**config.mk**
```make
export PLATFORM = ihp-sg13g2
export DESIGN_NAME = nn_layer_sequencer
export DESIGN_NICKNAME = d
export VERILOG_FILES = /design/src/rtl/nn_layer_sequencer.sv
export SDC_FILE = /design/constraint.sdc
export NUM_CORES = 1
export LEC_CHECK = 0
export ABC_AREA = 0
export BUFFER_PORTS_ARGS = -buffer_cell sg13g2_buf_2
export CAP_MARGIN = 40
export CORE_ASPECT_RATIO = 1.4
export CORE_MARGIN = 20
export CORE_UTILIZATION = 50
export DETAILED_ROUTE_END_ITERATION = 16
export PLACE_DENSITY = 0.88
export SLEW_MARGIN = 10
export SYNTH_ARGS = -nofsm -noshare
export SYNTH_HDL_FRONTEND = slang
export SYNTH_SLANG_ARGS = --single-unit
```
**constraint.sdc**
```tcl
create_clock -name clk -period 1.8 [get_ports clk]
set_input_delay 0.18 -clock clk [delete_from_list [all_inputs] [get_ports clk]]
set_output_delay 0.18 -clock clk [all_outputs]
set_load 0.02 [all_outputs]
```
**src/rtl/nn_layer_sequencer.sv**
```systemverilog
// Weight-pipeline initiator: requests load mode, streams weight rows into the MAC array, then reads out the accumulators.
// Optional ready-wait watchdog enabled by defining NN_SEQ_TIMEOUT_EN.
module nn_layer_sequencer #(
    parameter int N_MACS    = 4,
    parameter int W_WIDTH   = 8,
    parameter int MAX_ROWS  = 16,
    parameter int ROW_CNT_W = 5,
    parameter int TIMEOUT   = 64
) (
    input  logic                        clk,
    input  logic                        rst,
    input  logic                        start,
    input  logic [ROW_CNT_W-1:0]        num_rows,
    output logic [2:0]                  mode,
    input  logic                        load_ready,
    input  logic                        layer_ready,
    input  logic [N_MACS-1:0]           weight_ctrl,
    input  logic [N_MACS*W_WIDTH-1:0]   w_in_data,
    input  logic                        w_in_valid,
    output logic                        w_in_ready,
    output logic [N_MACS*W_WIDTH-1:0]   mac_w_data,
    output logic [N_MACS-1:0]           mac_w_valid,
    output logic                        acc_rd_en,
    output logic [1:0]                  acc_rd_idx,
    output logic                        busy,
    output logic                        done,
    output logic                        err
);

    typedef enum logic [2:0] {
        S_IDLE, S_REQ_LOAD, S_STREAM, S_REQ_LAYER, S_READOUT, S_FINISH
    } state_t;

    state_t                 state;
    logic [ROW_CNT_W-1:0]   row_cnt;
    logic [ROW_CNT_W-1:0]   num_rows_q;
    logic                   xfer;
    logic                   last_row;
    logic                   num_rows_ok;

    assign busy        = (state != S_IDLE);
    // A row may already move in the cycle load_ready is first seen, before STREAM is entered.
    assign w_in_ready  = load_ready && ((state == S_REQ_LOAD) || (state == S_STREAM));
    assign xfer        = w_in_valid && w_in_ready;
    assign last_row    = xfer && ((row_cnt + ROW_CNT_W'(1)) == num_rows_q);
    assign num_rows_ok = (num_rows != '0) && (num_rows <= ROW_CNT_W'(MAX_ROWS));

`ifdef NN_SEQ_TIMEOUT_EN
    localparam int WD_W = $clog2(TIMEOUT + 1);
    logic [WD_W-1:0] wd_cnt;
    logic            wd_expired;
    assign wd_expired = (wd_cnt == WD_W'(TIMEOUT - 1));
`endif

    always_ff @(posedge clk or posedge rst) begin
        if (rst) begin
            state       <= S_IDLE;
            mode        <= 3'd0;
            row_cnt     <= '0;
            num_rows_q  <= '0;
            mac_w_data  <= '0;
            mac_w_valid <= '0;
            acc_rd_en   <= 1'b0;
            acc_rd_idx  <= 2'd0;
            done        <= 1'b0;
            err         <= 1'b0;
`ifdef NN_SEQ_TIMEOUT_EN
            wd_cnt      <= '0;
`endif
        end else begin
            done        <= 1'b0;
            err         <= 1'b0;
            mac_w_valid <= '0;
`ifdef NN_SEQ_TIMEOUT_EN
            wd_cnt      <= '0;
`endif
            if (xfer) begin
                mac_w_data  <= w_in_data;
                mac_w_valid <= weight_ctrl;
                row_cnt     <= row_cnt + ROW_CNT_W'(1);
            end

            case (state)
                S_IDLE: begin
                    if (start) begin
                        if (num_rows_ok) begin
                            num_rows_q <= num_rows;
                            row_cnt    <= '0;
                            mode       <= 3'd1;
                            state      <= S_REQ_LOAD;
                        end else begin
                            err <= 1'b1;
                        end
                    end
                end
                S_REQ_LOAD, S_STREAM: begin
                    if (last_row) begin
                        mode  <= 3'd2;
                        state <= S_REQ_LAYER;
                    end else if (state == S_REQ_LOAD) begin
                        if (load_ready) begin
                            state <= S_STREAM;
                        end
`ifdef NN_SEQ_TIMEOUT_EN
                        else if (wd_expired) begin
                            err   <= 1'b1;
                            mode  <= 3'd0;
                            state <= S_IDLE;
                        end else begin
                            wd_cnt <= wd_cnt + WD_W'(1);
                        end
`endif
                    end
                end
                S_REQ_LAYER: begin
                    if (layer_ready) begin
                        acc_rd_en  <= 1'b1;
                        acc_rd_idx <= 2'd0;
                        state      <= S_READOUT;
                    end
`ifdef NN_SEQ_TIMEOUT_EN
                    else if (wd_expired) begin
                        err   <= 1'b1;
                        mode  <= 3'd0;
                        state <= S_IDLE;
                    end else begin
                        wd_cnt <= wd_cnt + WD_W'(1);
                    end
`endif
                end
                S_READOUT: begin
                    if (acc_rd_idx == 2'(N_MACS - 1)) begin
                        acc_rd_en <= 1'b0;
                        mode      <= 3'd0;
                        done      <= 1'b1;
                        state     <= S_FINISH;
                    end else begin
                        acc_rd_idx <= acc_rd_idx + 2'd1;
                    end
                end
                S_FINISH: begin
                    state <= S_IDLE;
                end
                default: begin
                    mode  <= 3'd0;
                    state <= S_IDLE;
                end
            endcase
        end
    end

endmodule

```
**ihp-sg13g2_excerpts/config.mk**
```make
# From ihp-sg13g2/config.mk (excerpt)
# A value set with ?= is a default, which the design's own settings replace.
export DONT_USE_CELLS += \
sg13g2_lgcp_1 \
sg13g2_sighold \
sg13g2_slgcp_1 \
sg13g2_dfrbp_2
export IO_PLACER_V ?= Metal2
export IO_PLACER_H ?= Metal3
export CORE_MARGIN ?= 17.5
export PLACE_DENSITY ?= 0.65
export MIN_ROUTING_LAYER    ?= Metal2
export MAX_ROUTING_LAYER    ?= Metal5
```
**ihp-sg13g2_excerpts/tech.lef**
```lef
# From ihp-sg13g2/lef/sg13g2_tech.lef (excerpt)
LAYER Metal2
  TYPE ROUTING ;
  DIRECTION VERTICAL ;
  PITCH 0.48 ;
  WIDTH 0.20 ;
END Metal2
LAYER Metal3
  TYPE ROUTING ;
  DIRECTION HORIZONTAL ;
  PITCH 0.42 ;
  WIDTH 0.20 ;
END Metal3
LAYER Metal4
  TYPE ROUTING ;
  DIRECTION VERTICAL ;
  PITCH 0.48 ;
  WIDTH 0.20 ;
END Metal4
LAYER Metal5
  TYPE ROUTING ;
  DIRECTION HORIZONTAL ;
  PITCH 0.42 ;
  WIDTH 0.20 ;
END Metal5
# From ihp-sg13g2/lef/sg13g2_stdcell.lef (excerpt)
SITE CoreSite
  CLASS CORE ;
  SIZE 0.48 BY 3.78 ;
END CoreSite
```
**ihp-sg13g2_excerpts/setRC.tcl**
```tcl
# From ihp-sg13g2/setRC.tcl (excerpt)
# Resistance in kohm and capacitance in pF, per um of wire. Final timing uses extracted values instead.
set_layer_rc -layer Metal2 -resistance 2.53519E-03 -capacitance 1.69121E-04
set_layer_rc -layer Metal3 -resistance 1.54329E-03 -capacitance 1.82832E-04
set_layer_rc -layer Metal4 -resistance 6.31424E-04 -capacitance 1.66454E-04
set_layer_rc -layer Metal5 -resistance 6.84051E-04 -capacitance 8.57431E-05
set_wire_rc -signal -resistance 2.07259E-03 -capacitance 1.73072E-04
set_wire_rc -clock -resistance 2.48603E-03 -capacitance 1.44812E-04
```
**ihp-sg13g2_excerpts/cells.lib**
```liberty
/* An excerpt, not the whole library; the values are those that the flow read. It holds, for a
   selection of cell families, the type with the most instances after synthesis (run 1). It also
   covers part of the worst setup path after synthesis (run 1). Delay tables are given for some arcs
   of that path, cut to the rows and columns near its slews and loads. Where several tables fit an
   arc's edges, the slowest sets its delay; tables that set no delay on this path are left out.
   Other cells, attributes and tables are omitted. */
/* ihp-sg13g2/lib/sg13g2_stdcell_typ_1p20V_25C.lib */
library (sg13g2_stdcell_typ_1p20V_25C) {
  delay_model : table_lookup;
  capacitive_load_unit (1,pf);
  leakage_power_unit : "1pW";
  time_unit : "1ns";
  voltage_unit : "1V";
  nom_temperature : 25;
  nom_voltage : 1.2;
  operating_conditions (sg13g2_stdcell_typ_1p20V_25C) {
    process : 1;
    temperature : 25;
    voltage : 1.2;
  }
  lu_table_template (TIMING_DELAY_7x7ds1) {
    variable_1 : input_net_transition;
    variable_2 : total_output_net_capacitance;
  }
  cell (sg13g2_and3_1) {
    area : 12.7008;
    pin (X) {
      direction : "output";
      function : "(A*B*C)";
      timing () {
        related_pin : "B";
        timing_sense : positive_unate;
        timing_type : combinational;
        cell_rise (TIMING_DELAY_7x7ds1) {
          index_1 ("0.0186, 0.0966, 0.174");
          index_2 ("0.001, 0.0234");
          values ( \
            "0.0991048, 0.174572", \
            "0.129781, 0.205969", \
            "0.152556, 0.230409" \
          );
        }
      }
    }
    pin (A) {
      direction : "input";
      capacitance : 0.00253572;
      rise_capacitance : 0.0025286;
      fall_capacitance : 0.00254283;
    }
    pin (B) {
      direction : "input";
      capacitance : 0.00251441;
      rise_capacitance : 0.00255653;
      fall_capacitance : 0.00247229;
    }
    pin (C) {
      direction : "input";
      capacitance : 0.00252248;
      rise_capacitance : 0.00257661;
      fall_capacitance : 0.00246835;
    }
  }
  cell (sg13g2_buf_8) {
    area : 23.5872;
    pin (X) {
      direction : "output";
      function : "A";
      timing () {
        related_pin : "A";
        timing_sense : positive_unate;
        timing_type : combinational;
        cell_rise (TIMING_DELAY_7x7ds1) {
          index_1 ("0.0186, 0.0966, 0.174");
          index_2 ("0.001, 0.1872");
          values ( \
            "0.0558704, 0.128711", \
            "0.0936785, 0.167695", \
            "0.118276, 0.194256" \
          );
        }
      }
    }
    pin (A) {
      direction : "input";
      capacitance : 0.00856578;
      rise_capacitance : 0.00870885;
      fall_capacitance : 0.00842272;
    }
  }
  cell (sg13g2_dfrbpq_1) {
    area : 48.9888;
    cell_leakage_power : 510.516;
    pin (Q) {
      direction : "output";
      function : "IQ";
    }
    pin (CLK) {
      direction : "input";
      capacitance : 0.00276968;
      rise_capacitance : 0.00296935;
      fall_capacitance : 0.00253673;
    }
    pin (D) {
      direction : "input";
      capacitance : 0.00141962;
      rise_capacitance : 0.00140953;
      fall_capacitance : 0.00142972;
    }
    pin (RESET_B) {
      direction : "input";
      capacitance : 0.00508666;
      rise_capacitance : 0.00509659;
      fall_capacitance : 0.00507838;
    }
    ff (IQ,IQN) {
      clear : "RESET_B'";
      clocked_on : "CLK";
      next_state : "D";
    }
  }
  cell (sg13g2_mux2_1) {
    area : 18.144;
    cell_leakage_power : 246.339;
    pin (X) {
      direction : "output";
      function : "(!S*A0)+(S*A1)";
      timing () {
        related_pin : "S";
        timing_sense : negative_unate;
        timing_type : combinational;
        when : "(A0 * !A1)";
        cell_fall (TIMING_DELAY_7x7ds1) {
          index_1 ("0.0186, 0.0966");
          index_2 ("0.001, 0.0234");
          values ( \
            "0.138607, 0.204684", \
            "0.171992, 0.237997" \
          );
        }
      }
    }
    pin (A0) {
      direction : "input";
      capacitance : 0.00278055;
      rise_capacitance : 0.00282301;
      fall_capacitance : 0.00273808;
    }
    pin (A1) {
      direction : "input";
      capacitance : 0.00288461;
      rise_capacitance : 0.0029269;
      fall_capacitance : 0.00284232;
    }
    pin (S) {
      direction : "input";
      capacitance : 0.00505031;
      rise_capacitance : 0.00509659;
      fall_capacitance : 0.00500403;
    }
  }
  cell (sg13g2_nor2_1) {
    area : 7.2576;
    cell_leakage_power : 82.9235;
    pin (Y) {
      direction : "output";
      function : "!(A+B)";
    }
    pin (A) {
      direction : "input";
      capacitance : 0.00304068;
      rise_capacitance : 0.00301218;
      fall_capacitance : 0.00306918;
    }
    pin (B) {
      direction : "input";
      capacitance : 0.00291906;
      rise_capacitance : 0.00299277;
      fall_capacitance : 0.00284534;
    }
  }
  cell (sg13g2_nor4_1) {
    area : 10.8864;
    pin (Y) {
      direction : "output";
      function : "!(A+B+C+D)";
      timing () {
        related_pin : "A";
        timing_sense : negative_unate;
        timing_type : combinational;
        cell_rise (TIMING_DELAY_7x7ds1) {
          index_1 ("0.0186, 0.0966");
          index_2 ("0.001, 0.0234, 0.039");
          values ( \
            "0.11587, 0.382602, 0.56597", \
            "0.141161, 0.408673, 0.592505" \
          );
        }
      }
    }
    pin (A) {
      direction : "input";
      capacitance : 0.00298675;
      rise_capacitance : 0.0029524;
      fall_capacitance : 0.00302109;
    }
    pin (B) {
      direction : "input";
      capacitance : 0.003003;
      rise_capacitance : 0.00299387;
      fall_capacitance : 0.00301212;
    }
    pin (C) {
      direction : "input";
      capacitance : 0.00297233;
      rise_capacitance : 0.00298617;
      fall_capacitance : 0.00295848;
    }
    pin (D) {
      direction : "input";
      capacitance : 0.00283259;
      rise_capacitance : 0.00292446;
      fall_capacitance : 0.00274073;
    }
  }
  cell (sg13g2_xnor2_1) {
    area : 14.5152;
    pin (Y) {
      direction : "output";
      function : "!(A^B)";
      timing () {
        related_pin : "B";
        timing_sense : non_unate;
        timing_type : combinational;
        cell_rise (TIMING_DELAY_7x7ds1) {
          index_1 ("0.0966, 0.174, 0.3294");
          index_2 ("0.001, 0.0234, 0.039");
          values ( \
            "0.0754391, 0.216223, 0.306536", \
            "0.0931871, 0.250497, 0.341779", \
            "0.117208, 0.310498, 0.410206" \
          );
        }
      }
    }
    pin (A) {
      direction : "input";
      capacitance : 0.00562179;
      rise_capacitance : 0.00565498;
      fall_capacitance : 0.0055886;
    }
    pin (B) {
      direction : "input";
      capacitance : 0.00508831;
      rise_capacitance : 0.00510961;
      fall_capacitance : 0.00506701;
    }
  }
}
```
# [Word-level counts from Yosys, hierarchy flattened]
# Cells that the tools add are included.
[word_totals] ff_bits=57 inputBits=47 out_inout_bits=46 word_cells=72
[classes] reduce_logical=16 muxes=27 magnitude_cmp=1 eq_ne=15 bitwise=1 n_addsub=2
[op_table] cell="$mux 3" n=9
[op_table] cell="$pmux 3 s4" n=2
[op_table] cell="$mux 5" n=4
[op_table] cell="$ne 2x2->1 const B" n=6
[op_table] cell="$reduce_and 3->1" n=3
[op_table] cell="$mux 1" n=7
[op_table] cell="$eq 3x2->1 const B" n=2
[op_table] cell="$eq 3x3->1 const B" n=2
[op_table] cell="$ne 3x3->1 const B" n=2
[op_table] cell="$reduce_and 6->1" n=1
[op_table] cell="$add 5x1->5 const B" n=1
[op_table] cell="$eq 5x5->1" n=1
[op_table] cell="$le 5x5->1 const B" n=1
[op_table] cell="$reduce_and 5->1" n=1
[op_table] cell="$reduce_bool 5->1" n=1
[op_table] cell="$logic_and 1x1->1" n=4
[op_table] cell="$mux 2" n=2
[op_table] cell="$mux 4" n=1
[op_table] cell="$pmux 2 s2" n=1
[op_table] cell="$reduce_or 2->1" n=2
[op_table] cell="$eq 3x1->1 const B" n=1
[op_table] cell="$logic_not 3->1" n=1
[op_table] cell="$reduce_bool 3->1" n=1
[op_table] cell="$add 2x1->2 const B" n=1
[op_table] cell="other kinds (5)" n=5

# [Longest topological paths before layout]
# Gate-level depths: netlist (run 1).
[depth] depth_word=8 depth_mapped=7 depth_no_buf=5

# [Worst setup path before layout (run 1)]
# Ideal clock, no wire load.
[synth_path] path_type="input -> register" start="in num_rows[0]" end="reg num_rows_q[1]" path_buffers=1 cell_stages=5 arrival_ns=0.930 required_time_ns=1.678 slack_ns=0.748 path_cell_list="nor4_1 -> xnor2_1 -> and3_1 -> buf_8 -> mux2_1"
[synth_via] elab_chain_len=3 elab_cells_between_ends=4
[synth_rtl] element="from (decl)" line_no="13" rtl="input logic [ROW_CNT_W-1:0] num_rows,"
[synth_rtl] element="$le 5x5->1 / $reduce_bool 5->1 (equally long branches)" line_no="46" rtl="assign num_rows_ok = (num_rows != '0) && (num_rows <= ROW_CNT_W'(MAX_ROWS));"
[synth_rtl] element="$logic_and 1x1->1 *" line_no="46"
[synth_rtl] element="$reduce_and 3->1 (no line) *"
[synth_rtl] element="to (signal assigned)" line_no="87" rtl="num_rows_q <= num_rows;"
[synth_rtl] element="to (decl)" line_no="36" rtl="logic [ROW_CNT_W-1:0] num_rows_q;"
# Mark *: on every way between the ends. The rest lies on a longest branch, timed or not.
# A chain may end at the register's enable or synchronous reset.

# [Worst setup path after layout (run 1)]
[layout_path] start="reg state[0]" end="reg mac_w_data[26]"
[layout_via] elab_chain_len=4 elab_cells_between_ends=5
[layout_rtl] element="from (decl)" line_no="34" rtl="state_t state;"
[layout_rtl] element="from (signal assigned)" line_no="57" rtl="state <= S_IDLE;"
[layout_rtl] element="from (signal assigned)" line_no="90" rtl="state <= S_REQ_LOAD;"
[layout_rtl] element="from (signal assigned)" line_no="99" rtl="state <= S_REQ_LAYER;"
[layout_rtl] element="$eq 3x1->1 / $eq 3x2->1 (equally long branches)" line_no="43" rtl="assign w_in_ready = load_ready && ((state == S_REQ_LOAD) || (state == S_STREAM));"
[layout_rtl] element="$logic_or 1x1->1 *" line_no="43"
[layout_rtl] element="$logic_and 1x1->1 *" line_no="43"
[layout_rtl] element="$logic_and 1x1->1 *" line_no="44" rtl="assign xfer = w_in_valid && w_in_ready;"
[layout_rtl] element="to (signal assigned)" line_no="78" rtl="mac_w_data <= w_in_data;"
[layout_rtl] element="to (decl)" line_no="21" rtl="output logic [N_MACS*W_WIDTH-1:0] mac_w_data,"
# Marked as above.

# [Use of the excerpt's cells after synthesis (run 1)]
[synth_cell_usage] cell_type="dfrbpq_1" n=56 area_um2=2743.4
[synth_cell_usage] cell_type="mux2_1" n=38 area_um2=689.5
[synth_cell_usage] cell_type="nor2_1" n=12 area_um2=87.1
[synth_cell_usage] cell_type="xnor2_1" n=9 area_um2=130.6
[synth_cell_usage] cell_type="buf_8" n=3 area_um2=70.8
[synth_cell_usage] cell_type="and3_1" n=1 area_um2=12.7
[synth_cell_usage] cell_type="nor4_1" n=1 area_um2=10.9
[synth_cell_usage] cell_type="types not in the excerpt (22)" n=73 area_um2=683.9
[synth_cell_usage] cell_type="total" n=193 area_um2=4428.8

# [Cell delays on the worst setup path before layout (run 1)]
# Ideal clock, no wire load.
[synth_launch] path_type="input -> register" port_arrival_ns=0.1800
[synth_arcs] cell_type="nor4_1" arc="A -> Y" edge_in_out="fall -> rise" input_slew_ns=0.0000 output_load_pF=0.0051 arc_delay_ns=0.1587 out_arrival_ns=0.3387
[synth_arcs] cell_type="xnor2_1" arc="B -> Y" edge_in_out="rise -> rise" input_slew_ns=0.1468 output_load_pF=0.0118 arc_delay_ns=0.1598 out_arrival_ns=0.4985
[synth_arcs] cell_type="and3_1" arc="B -> X" edge_in_out="rise -> rise" input_slew_ns=0.1416 output_load_pF=0.0138 arc_delay_ns=0.1871 out_arrival_ns=0.6856
[synth_arcs] cell_type="buf_8" arc="A -> X" edge_in_out="rise -> rise" input_slew_ns=0.0746 output_load_pF=0.0377 arc_delay_ns=0.0975 out_arrival_ns=0.7831
[synth_arcs] cell_type="mux2_1" arc="S -> X" edge_in_out="rise -> fall" input_slew_ns=0.0344 output_load_pF=0.0014 arc_delay_ns=0.1466 out_arrival_ns=0.9298
[synth_capture] arrival_ns=0.9298 required_time_ns=1.6782 slack_ns=0.7484

==> results of run 1 <==
==> per-stage QoR <==
step           instances  hold slack, ns  setup slack, ns  cell area, um2  total power [mW]
2_1_floorplan        193           0.267            0.431            4430              3.43
3_3_place_gp         297           0.280            0.451            5290              3.88
3_5_place_dp         297           0.305            0.428            5290              3.92
4_1_cts              306          0.0801            0.443            5420              4.34
5_1_grt              306          0.0596            0.340            5420              4.50
6_report             306          0.0851            0.460            5420              4.30
==> flip-flops by register name, summed over array words and instances (netlist names) <==
signal / count
mac_w_data: 32
num_rows_q: 5
row_cnt: 5
mac_w_valid: 4
state: 3
acc_rd_idx: 2
mode: 2
acc_rd_en: 1
done: 1
err: 1
==> cell type report <==
type                    instances  area [um2]  share of cell area
inverters                       6        32.7             0.00603
clock buffers                   9         131              0.0241
multi-input cells             122        1530               0.282
flip-flops and latches         56        2740               0.506
tie cells                       1        7.26             0.00134
repair buffers                112         978               0.180
==> logic make-up after synthesis <==
kind of cell           count (synthesis)  share of synthesized area
AO/OA/AOI/OAI                         17                     0.0373
XOR/XNOR                              13                     0.0426
other                                  1                    0.00164
AND/OR/NAND/NOR                       54                      0.109
multiplexers                          38                      0.156
flip-flops                            56                      0.619
buffers and inverters                 14                     0.0340
==> final timing paths <==
kind,from,endpoint,cells past startpoint
hold reg to reg,mode[1],mode[1],2
max in group asynchronous,rst,mac_w_data[23],4
setup / recovery,state[0],mac_w_data[26],5
setup reg to reg,state[0],mac_w_data[26],5
hold / removal,weight_ctrl[1],mac_w_valid[1],2
min in group asynchronous,rst,mac_w_data[11],2
==> report_power, final <==
group	total (mW)	switching, mW	internal, mW
Sequential	2.55	0.189	2.36
Combinational	1.32	0.662	0.662
Clock	0.427	0.243	0.184
==> cells in the mapped netlist (2+ instances only) <==
master	n
a21oi_1	8
a22oi_1	3
and2_1	9
buf_1	2
buf_2	2
buf_8	3
dfrbpq_1	56
inv_1	6
mux2_1	38
nand2_1	6
nand2b_1	3
nand3_1	7
nor2_1	12
nor2b_1	5
nor3_1	2
o21ai_1	5
or2_1	3
xnor2_1	9
xor2_1	4
==> routing by layer <==
metal,vias to the layer above,wire [um],share of wire,global-route usage
Metal1,933,-,-,-
Metal2,748,5270,0.62,0.188
Metal3,20,3130,0.37,0.0818
Metal4,0,47,0.0056,0
Metal5,-,0,0,0
==> worst register-to-register path: cells and delay by family, from the launching register on <==
family,cells,stage delay [ns]
buffers and inverters,2,0.45
DFF,1,0.24
muxes,1,0.20
and+or+nand+nor,1,0.18
xor gates and xnor gates,1,0.15
==> metrics.md, run 1 <==
| Metric | Value |
|---|---|
| Outcome | complete, no violations |
| Yosys top cell area share | 0.619 |
| Max cap viols | 0 |
| CTS Sinks | 56 |
| Postcts setup bufs | 0 |
| Max Slew Vio Count | 0 |
| Worst setup SP type | flop |
| Die H | 151 um |
| # fillers | 400 |
| Total iterations of the first detailed-routing run | 4 |
| Diodes inserted | 0 |
| HPWL after detailed placement | 6950 um |
| WL final | 8440 um |
| Endpoint class of the critical path | flop |
| Post-Syn Area | 0.00443 mm2 |
| Setup TNS | 0 ns |
| Syn Inst Count | 193 |
| # IOs | 93 |
| Horiz. Die Dim | 120 um |
| Synth warn | 1 |
| Yosys reg bits | 56 |
| Period utilisation layout | 0.744 |
| Layout Utilization | 0.647 |
| Critical path class | reg -> reg |
| # DRC | 0 |
| Post-cts resize count | 0 |
| Setup slack, reg-to-reg | 0.46 ns |
| Vias | 1,701 |
| Cts hold-fix bufs | 0 |
| Layout net count | 355 |
| Fmax | 746 MHz |
| DR iter-0 viols | 61 |
| Synth area leader | dfrbpq_1 |
| CTS Buffer Depth | 2 |
| RSZ-0062 raised after global routing | no |
| Sequential fraction of the synthesis area | 0.619 |
| # port buffers | 91 |
| Final Hold Vio Count | 0 |
| Setup-failing EPs final | 0 |
| Slowest cell delay on critical path | 0.24 ns |
| Req. time, crit path | 1.92 ns |
| CTS tree | done |
| CP cell instances | xnor2_1, nor3_2, buf_1, buf_1, mux2_1 |
| Relative slew slack | 0.909 |
| Core ar. | 0.00838 mm2 |
| Slowest CP cell | dfrbpq_1 |
| CP max FO | 8 |
| Gr usage total | 0.0645 |
| Initial antenna violation count | 0 |
| Vias in the first global route | 1,742 |
| First-pass GRT wire length | 12,400 um |
| Peak VDD IR | 4.50 mV |
| Clk slew on worst S/H paths | 0.05 ns |
| Average size of a mapped cell | 22.9 um2 |
| Commonest non-fill, non-tap cell in the layout | buf_2 |
| Pins over their fanout limit | 0 |
| Worst-skew pair later-pin latency | 0.24 ns |
| HP Class | in -> reg |
| Largest net degree at the start of global routing | 9 |
| Cts bufs inserted | 9 |
| Worst EP arrival | 1.46 ns |
| H-tree levels | 3 |
| Prevailing post-synth register cell | dfrbpq_1 |
| Most frequent cells in the layout | buf_2, dfrbpq_1, mux2_1 |
| Worst slew pin tran | 0.229 ns |
| Synth area leaders | dfrbpq_1, mux2_1, xnor2_1, nor2_1, and2_1 |
| Post-DRT Antenna Nets | 0 |
| Clock period minus worst slack | 1.34 ns |
| Post-route clock skew | 0.00452 ns |
| Cell mode on critical path | buf_1 |
| Top cell family by delay on the critical path | buffers and inverters |
| DR vias/cell | 5.56 |
| Detail-routed net length per standard cell | 27.6 um |
| Tap Cells | 0 |
| Root Driver | buf_4 |
| Area Overhead vs Synth | 22.4% |
| Number of distinct library cells after synthesis | 29 |
| Initial core utilization | 0.528 |
| Synthesized net count | 240 |
| Row count | 28 |
| RePlAce Congestion | 0.513 |
| GR Overflow Total | 0 |
| PwrDens | 794 mW/mm2 |
| Buf/Inv on CP | 2 |
| DIE AREA | 0.0181 mm2 |
| Fraction of final layout cells sized beyond drive strength 1 | 0.330 |
| Leakage power | 222 nW |
Note: power is estimated with default switching activity, not from simulation.
==> inputs of run 2 (changes only) <==
- CORE_UTILIZATION: 50 -> 45
- PLACE_DENSITY: 0.88 -> 0.84
- clock period: 1.8 -> 1.2 ns (I/O delays scaled with it)
==> run 2 against run 1 <==
Compared with the run above:
- first-iteration DRC count up 56%
- routed wire length down 1.8%
- largest power group unchanged
- register-to-register slack worse by 0.35 ns
- critical endpoint is now mac_w_data[23]
- maximum frequency increased by 23%
- critical path depth up 1
- global-route usage fell by 0.59 points
- cell area increased by 1.9%
- hold slack got worse by 0.045 ns
- largest cell class unchanged
- clock skew is 0.0010 ns higher
==> metrics.md, run 2 (synthesis gave the netlist of run 1 again) <==
| Metric | Value |
|---|---|
| Vias in the first global route | 1,790 (+2.8%) |
| CP max FO | 8 (unchanged) |
| Outcome | complete, no violations |
| Setup TNS | 0 ns (unchanged) |
| Horiz. Die Dim | 124 um (+3.6%) |
| DR iter-0 viols | 95 (+56%) |
| Sw frac | 0.253 (-0.00141) |
| Initial core utilization | 0.468 (-0.0607) |
| RePlAce Congestion | 0.544 (+6.0%) |
| Clock period minus worst slack | 1.09 ns (-0.252 ns) |
| Detail-routed net length per standard cell | 26.6 um (-3.4%) |
| Peak VDD IR | 7.49 mV (+66%) |
| Most frequent cells in the layout | buf_2, dfrbpq_1, mux2_1 |
| Final Instance Area | 0.00552 mm2 (+1.9%) |
| Largest net degree at the start of global routing | 9 (unchanged) |
| CTS Sinks | 56 (unchanged) |
| # port buffers | 91 (unchanged) |
| Die H | 157 um (+4.0%) |
| Worst r2r src | state[1] |
| R2R depth | 6 (+1) |
| Req. time, crit path | 1.31 ns (-0.61 ns) |
| Row count | 30 (+7.1%) |
| CTS tree | done |
| Relative slew slack | 0.909 (about the same) |
| Max Slew Vio Count | 0 (unchanged) |
| PwrDens | 1180 mW/mm2 (+49%) |
| RSZ-0062 raised after global routing | no |
| Core ar. | 0.00947 mm2 (+13%) |
| Worst slew pin tran | 0.227 ns (-0.00159 ns) |
| Period utilisation layout | 0.907 (+0.162) |
| Initial antenna violation count | 0 (unchanged) |
| Diodes inserted | 0 (unchanged) |
| Setup slack after layout | 0.112 ns (-0.348 ns) |
| P_int | 4.87 mW (+52%) |
| Root Driver | buf_4 |
| Worst setup SP type | flop |
| R2r endpoint | mac_w_data[23] |
| Layout net count | 360 (+1.4%) |
| Layout Utilization | 0.583 (-0.0632) |
| # IOs | 93 (unchanged) |
| Setup-failing EPs final | 0 (unchanged) |
| Hold wc startpoint | weight_ctrl[0] |
| Total iterations of the first detailed-routing run | 4 (unchanged) |
| DIE AREA | 0.0195 mm2 (+7.7%) |
| Top reg by flops | mac_w_data |
| CTS Buffer Depth | 2 (unchanged) |
| Clk slew on worst S/H paths | 0.05 ns (about the same) |
| Endpoint class of the critical path | flop |
| Worst-skew pair later-pin latency | 0.23 ns (about the same) |
| Max cap viols | 0 (unchanged) |
| Wire length on Metal2 | 4830 um (-8.3%) |
| Vias | 1,711 (+0.59%) |
| Hold endpoint | mac_w_valid[0] |
| P_sw | 1.65 mW (+51%) |
| Post-DP Area | 0.00537 mm2 (+1.5%) |
| FF/Latch Area | 0.00274 mm2 (unchanged) |
| Multi-input logic area | 0.00153 mm2 (unchanged) |
| HPWL after detailed placement | 6850 um (-1.5%) |
| HP Class | in -> reg |
| Fmax | 919 MHz (+23%) |
| Post-DRT Antenna Nets | 0 (unchanged) |
| Hold path cells | 2 (unchanged) |
| Post-cts resize count | 0 (unchanged) |
| Routed wl Metal4 | 28 um (-40%) |
| Fraction of final layout cells sized beyond drive strength 1 | 0.350 (+0.0204) |
| First-pass GRT wire length | 12,300 um (-1.0%) |
| WL final | 8280 um (-1.8%) |
| Seq pwr share | 0.586 (-0.007) |
| Worst EP arrival | 1.20 ns (-0.26 ns) |
| Max reg flops | 32 (unchanged) |
| # fillers | 484 (+21%) |
| Pins over their fanout limit | 0 (unchanged) |
| Tap Cells | 0 (unchanged) |
| Leakage power | 285 nW (+29%) |
| GR Overflow Total | 0 (unchanged) |
| # DRC | 0 (unchanged) |
| Final Power | 6.52 mW (+51%) |
| Clk pwr share | 0.097 (-0.002) |
| Commonest non-fill, non-tap cell in the layout | buf_2 |
| DR vias/cell | 5.50 (-1.0%) |
| Top Registers | mac_w_data: 32 flops, num_rows_q: 5 flops, row_cnt: 5 flops |
| H-tree levels | 3 (unchanged) |
| Final Hold Vio Count | 0 (unchanged) |
| Pre-CTS setup slack | 0.00288 ns (-0.426 ns) |
| Setup slack, reg-to-reg | 0.11 ns (-0.35 ns) |
| Gr usage total | 0.0586 (-0.00585) |
| Logic pwr share | 0.316 (+0.008) |
| Area Overhead vs Synth | 24.7% |
| Post-route clock skew | 0.00553 ns (+0.00102 ns) |
| Metal3 routed WL | 3430 um (+9.7%) |
| Critical path class | reg -> reg |
| Cts bufs inserted | 9 (unchanged) |
## run 2: changes by cell type in the layout (fill, tap and decap cells not counted)
cell,delta
inv_1,-1
buf_8,+3
buf_1,-2
inv_2,+1
buf_4,+2
buf_2,+2
## run 2: power groups by stage
| stage | clock [mW] | sequential (mW) | combinational (mW) |
|---|---|---|---|
| floorplan | 0 | 4.15 | 0.991 |
| global placement | 0 | 3.85 | 2.02 |
| detailed placement | 0 | 3.87 | 2.07 |
| CTS | 0.664 | 3.83 | 2.08 |
| global route | 0.722 | 3.88 | 2.23 |
| finish | 0.635 | 3.82 | 2.06 |
## run 2: worst max path at each step
stage,startpoint,end,slack [ns],depth (start not counted)
after CTS,state[1],mac_w_data[23],0.02,5
after global routing,state[1],mac_w_valid[2],0.04,7
after floorplan,state[1],mac_w_data[0],0.17,5
final,state[1],mac_w_data[23],0.11,6
after detailed placement,num_rows[0],mode[0],0.003,6
after global placement,num_rows[0],mode[0],0.05,6
## run 2: critical path: stages (launching register included)
cell,delay [ns]
dfrbpq_1,0.21
xnor2_1,0.14
nor3_2,0.11
buf_8,0.11
buf_4,0.12
buf_1,0.12
mux2_1,0.17
## run 2: cell type report
class                           instances  area share
Sequential cell                        56       0.497
Multi-Input combinational cell        122       0.277
Timing Repair Buffer                  117       0.196
Clock buffer                            9      0.0236
Inverter                                6     0.00624
Tie cell                                1     0.00131
## run 2: timing repair
item                                    CTS  global route
setup buffers                             0             1
hold buffers                              0             0
endpoints found under the setup margin    0            24
## run 2: through the flow
| stage | cells | hold WS, ns |
|---|---|---|
| 2_1_floorplan | 193 | 0.207 |
| 3_3_place_gp | 301 | 0.271 |
| 3_5_place_dp | 301 | 0.275 |
| 4_1_cts | 310 | 0.0214 |
| 5_1_grt | 311 | 0.0183 |
| 6_report | 311 | 0.0399 |
## run 2: per-layer routing
layer   vias up  global-route usage  part of all wire
Metal2      753               0.158              0.58
Metal5        -                   0                 0
Metal4        0                   0            0.0034
Metal3       13              0.0868              0.41
Metal1      945                   -                 -
==> inputs of run 3 (changes only) <==
- CTS_CLUSTER_SIZE: unset -> 8
- SETUP_SLACK_MARGIN: unset -> 0.3
- SLEW_MARGIN: 10 -> unset
==> run 3 against run 2 <==
Compared with the run above:
- cell area rose by 8.0%
- total power rose by 6.5%
- maximum frequency rose by 2.8%
- highest routed layer unchanged
- critical path depth did not move
- worst setup slack improved by 0.030 ns
==> metrics.md, run 3 (synthesis gave the netlist of run 1 again) <==
| Metric | Value |
|---|---|
| Row count | 30 (unchanged) |
| Clock period minus worst slack | 1.06 ns (-0.0296 ns) |
| Area Overhead vs Synth | 34.7% |
| Placed insts | 303 (+0.66%) |
| Vias | 1,773 (+3.6%) |
| Largest net degree at the start of global routing | 9 (unchanged) |
| Top Registers | mac_w_data: 32 flops, num_rows_q: 5 flops, row_cnt: 5 flops |
| Final Hold Vio Count | 0 (unchanged) |
| First-pass GRT wire length | 13,200 um (+7.5%) |
| Initial antenna violation count | 0 (unchanged) |
| Diodes inserted | 0 (unchanged) |
| Peak VDD IR | 7.10 mV (-5.3%) |
| Cts hold-fix bufs | 0 (unchanged) |
| Outcome | complete, no violations |
| CTS Buffer Depth | 2 (unchanged) |
| Most frequent cells in the layout | buf_2, dfrbpq_1, mux2_1 |
| Endpoint class of the critical path | flop |
| Tap Cells | 0 (unchanged) |
| Pre-CTS setup slack | -0.0481 ns (-0.0510 ns) |
| RSZ-0062 raised after global routing | yes |
| Vias in the first global route | 1,870 (+4.5%) |
| Setup slack after layout | 0.142 ns (+0.0296 ns) |
| DR iter-0 viols | 61 (-36%) |
| # IOs | 93 (unchanged) |
| Worst slew pin tran | 0.194 ns (-0.0335 ns) |
| Core ar. | 0.00947 mm2 (unchanged) |
| Die H | 157 um (unchanged) |
| Max reg flops | 32 (unchanged) |
| Pins over their fanout limit | 0 (unchanged) |
| Post-DRT Antenna Nets | 0 (unchanged) |
| Post-route clock skew | 0.00232 ns (-0.00322 ns) |
| H-tree levels | 3 (unchanged) |
| Gr usage total | 0.0632 (+0.00461) |
| Setup-failing EPs final | 0 (unchanged) |
| RePlAce Congestion | 0.534 (-1.9%) |
| HP Class | in -> reg |
| Top reg by flops | mac_w_data |
| Detail-routed net length per standard cell | 27.4 um (+2.7%) |
| Relative slew slack | 0.923 (+0.0134) |
| Final Power | 6.94 mW (+6.5%) |
| Max cap viols | 0 (unchanged) |
| Fraction of final layout cells sized beyond drive strength 1 | 0.414 (+0.0631) |
| # DRC | 0 (unchanged) |
| Worst-skew pair later-pin latency | 0.23 ns (about the same) |
| Max Slew Vio Count | 0 (unchanged) |
| CP max FO | 4 (-4) |
| Leakage power | 272 nW (-4.7%) |
| Cts bufs inserted | 9 (unchanged) |
| WL final | 8870 um (+7.0%) |
| Horiz. Die Dim | 124 um (unchanged) |
| Layout net count | 373 (+3.6%) |
| CTS tree | done |
| Clk slew on worst S/H paths | 0.05 ns (about the same) |
| CTS Sinks | 56 (unchanged) |
| Worst setup SP type | flop |
| Total iterations of the first detailed-routing run | 4 (unchanged) |
| Initial core utilization | 0.468 (unchanged) |
| # port buffers | 91 (unchanged) |
| Period utilisation layout | 0.882 (-0.0247) |
| Final cell count without fillers | 324 (+4.2%) |
| Commonest non-fill, non-tap cell in the layout | buf_2 |
| Fmax | 945 MHz (+2.8%) |
| PwrDens | 1160 mW/mm2 (-1.4%) |
| DIE AREA | 0.0195 mm2 (unchanged) |
| Critical path class | reg -> reg |
| Root Driver | buf_4 |
| GR Overflow Total | 0 (unchanged) |
| HPWL after detailed placement | 7070 um (+3.3%) |
| Req. time, crit path | 1.32 ns (about the same) |
| DR vias/cell | 5.47 (-0.53%) |
| Worst EP arrival | 1.18 ns (-0.02 ns) |
[run 3: changes by cell type in the layout (fill, tap and decap cells not counted), moves of 2 or more]
cell,change
buf_16,+6
buf_2,+5
buf_4,-2
buf_8,+5
dfrbpq_1,-2
dfrbpq_2,+2
nand2_1,-2
nand2_2,+2
nor2_1,-2
nor2_2,+2
[run 3: path summary, 6_finish.rpt]
check	startpoint	end	slack, ns	cells after the start
max	state[1]	num_rows_q[3]	0.14	6
max in group asynchronous	rst	mac_w_data[30]	0.66	4
min reg2reg	mode[1]	mode[1]	0.32	2
min	weight_ctrl[2]	mac_w_valid[2]	0.04	2
min in group asynchronous	rst	mac_w_data[31]	0.14	2
max reg2reg	state[1]	num_rows_q[3]	0.14	6
[run 3: area by class of cell]
cell class / count / area (um2)
Tie cell: 1 / 7.26
Inverter: 6 / 36.3
Multi-Input combinational cell: 122 / 1570
Timing Repair Buffer: 130 / 1480
Fill cell: 449 / 3500
Sequential cell: 56 / 2750
Clock buffer: 9 / 131
[run 3: worst max-delay path, stage by stage, from the launching register on]
cell and delay, ns:
dfrbpq_2 0.19, buf_1 0.07, buf_2 0.08, nor3_2 0.15, and3_2 0.22, buf_8 0.09
mux2_1 0.15
[run 3: timing repair]
item | CTS | global route
gates cloned | 0 | 0
resized for setup | 30 | 15
pin swaps | 12 | 5
setup endpoints to repair | 48 | 57
setup buffers | 8 | 4
[run 3: stage by stage]
step / TNS [ns] / utilization / area, um2 / hold slack [ns]
3_3_place_gp: 0 / 0.565 / 5350 / 0.271
5_1_grt: 0 / 0.630 / 5970 / 0.00858
2_1_floorplan: 0 / - / 4450 / 0.207
3_5_place_dp: -0.298 / 0.566 / 5360 / 0.276
6_report: 0 / 0.630 / 5970 / 0.0392
4_1_cts: 0 / 0.617 / 5840 / 0.0281
[run 3: layer usage]
layer,share of wire,GRT usage,vias to the layer above,wire (um)
Metal5,0,0,-,0
Metal4,0.0055,0,0,49
Metal3,0.43,0.0979,22,3850
Metal2,0.56,0.164,784,4970
Metal1,-,-,967,-
[run 3: power breakdown]
group,internal (mW),switching [mW],total [mW]
Sequential,3.55,0.285,3.83
Combinational,1.35,1.12,2.47
Clock,0.277,0.367,0.643
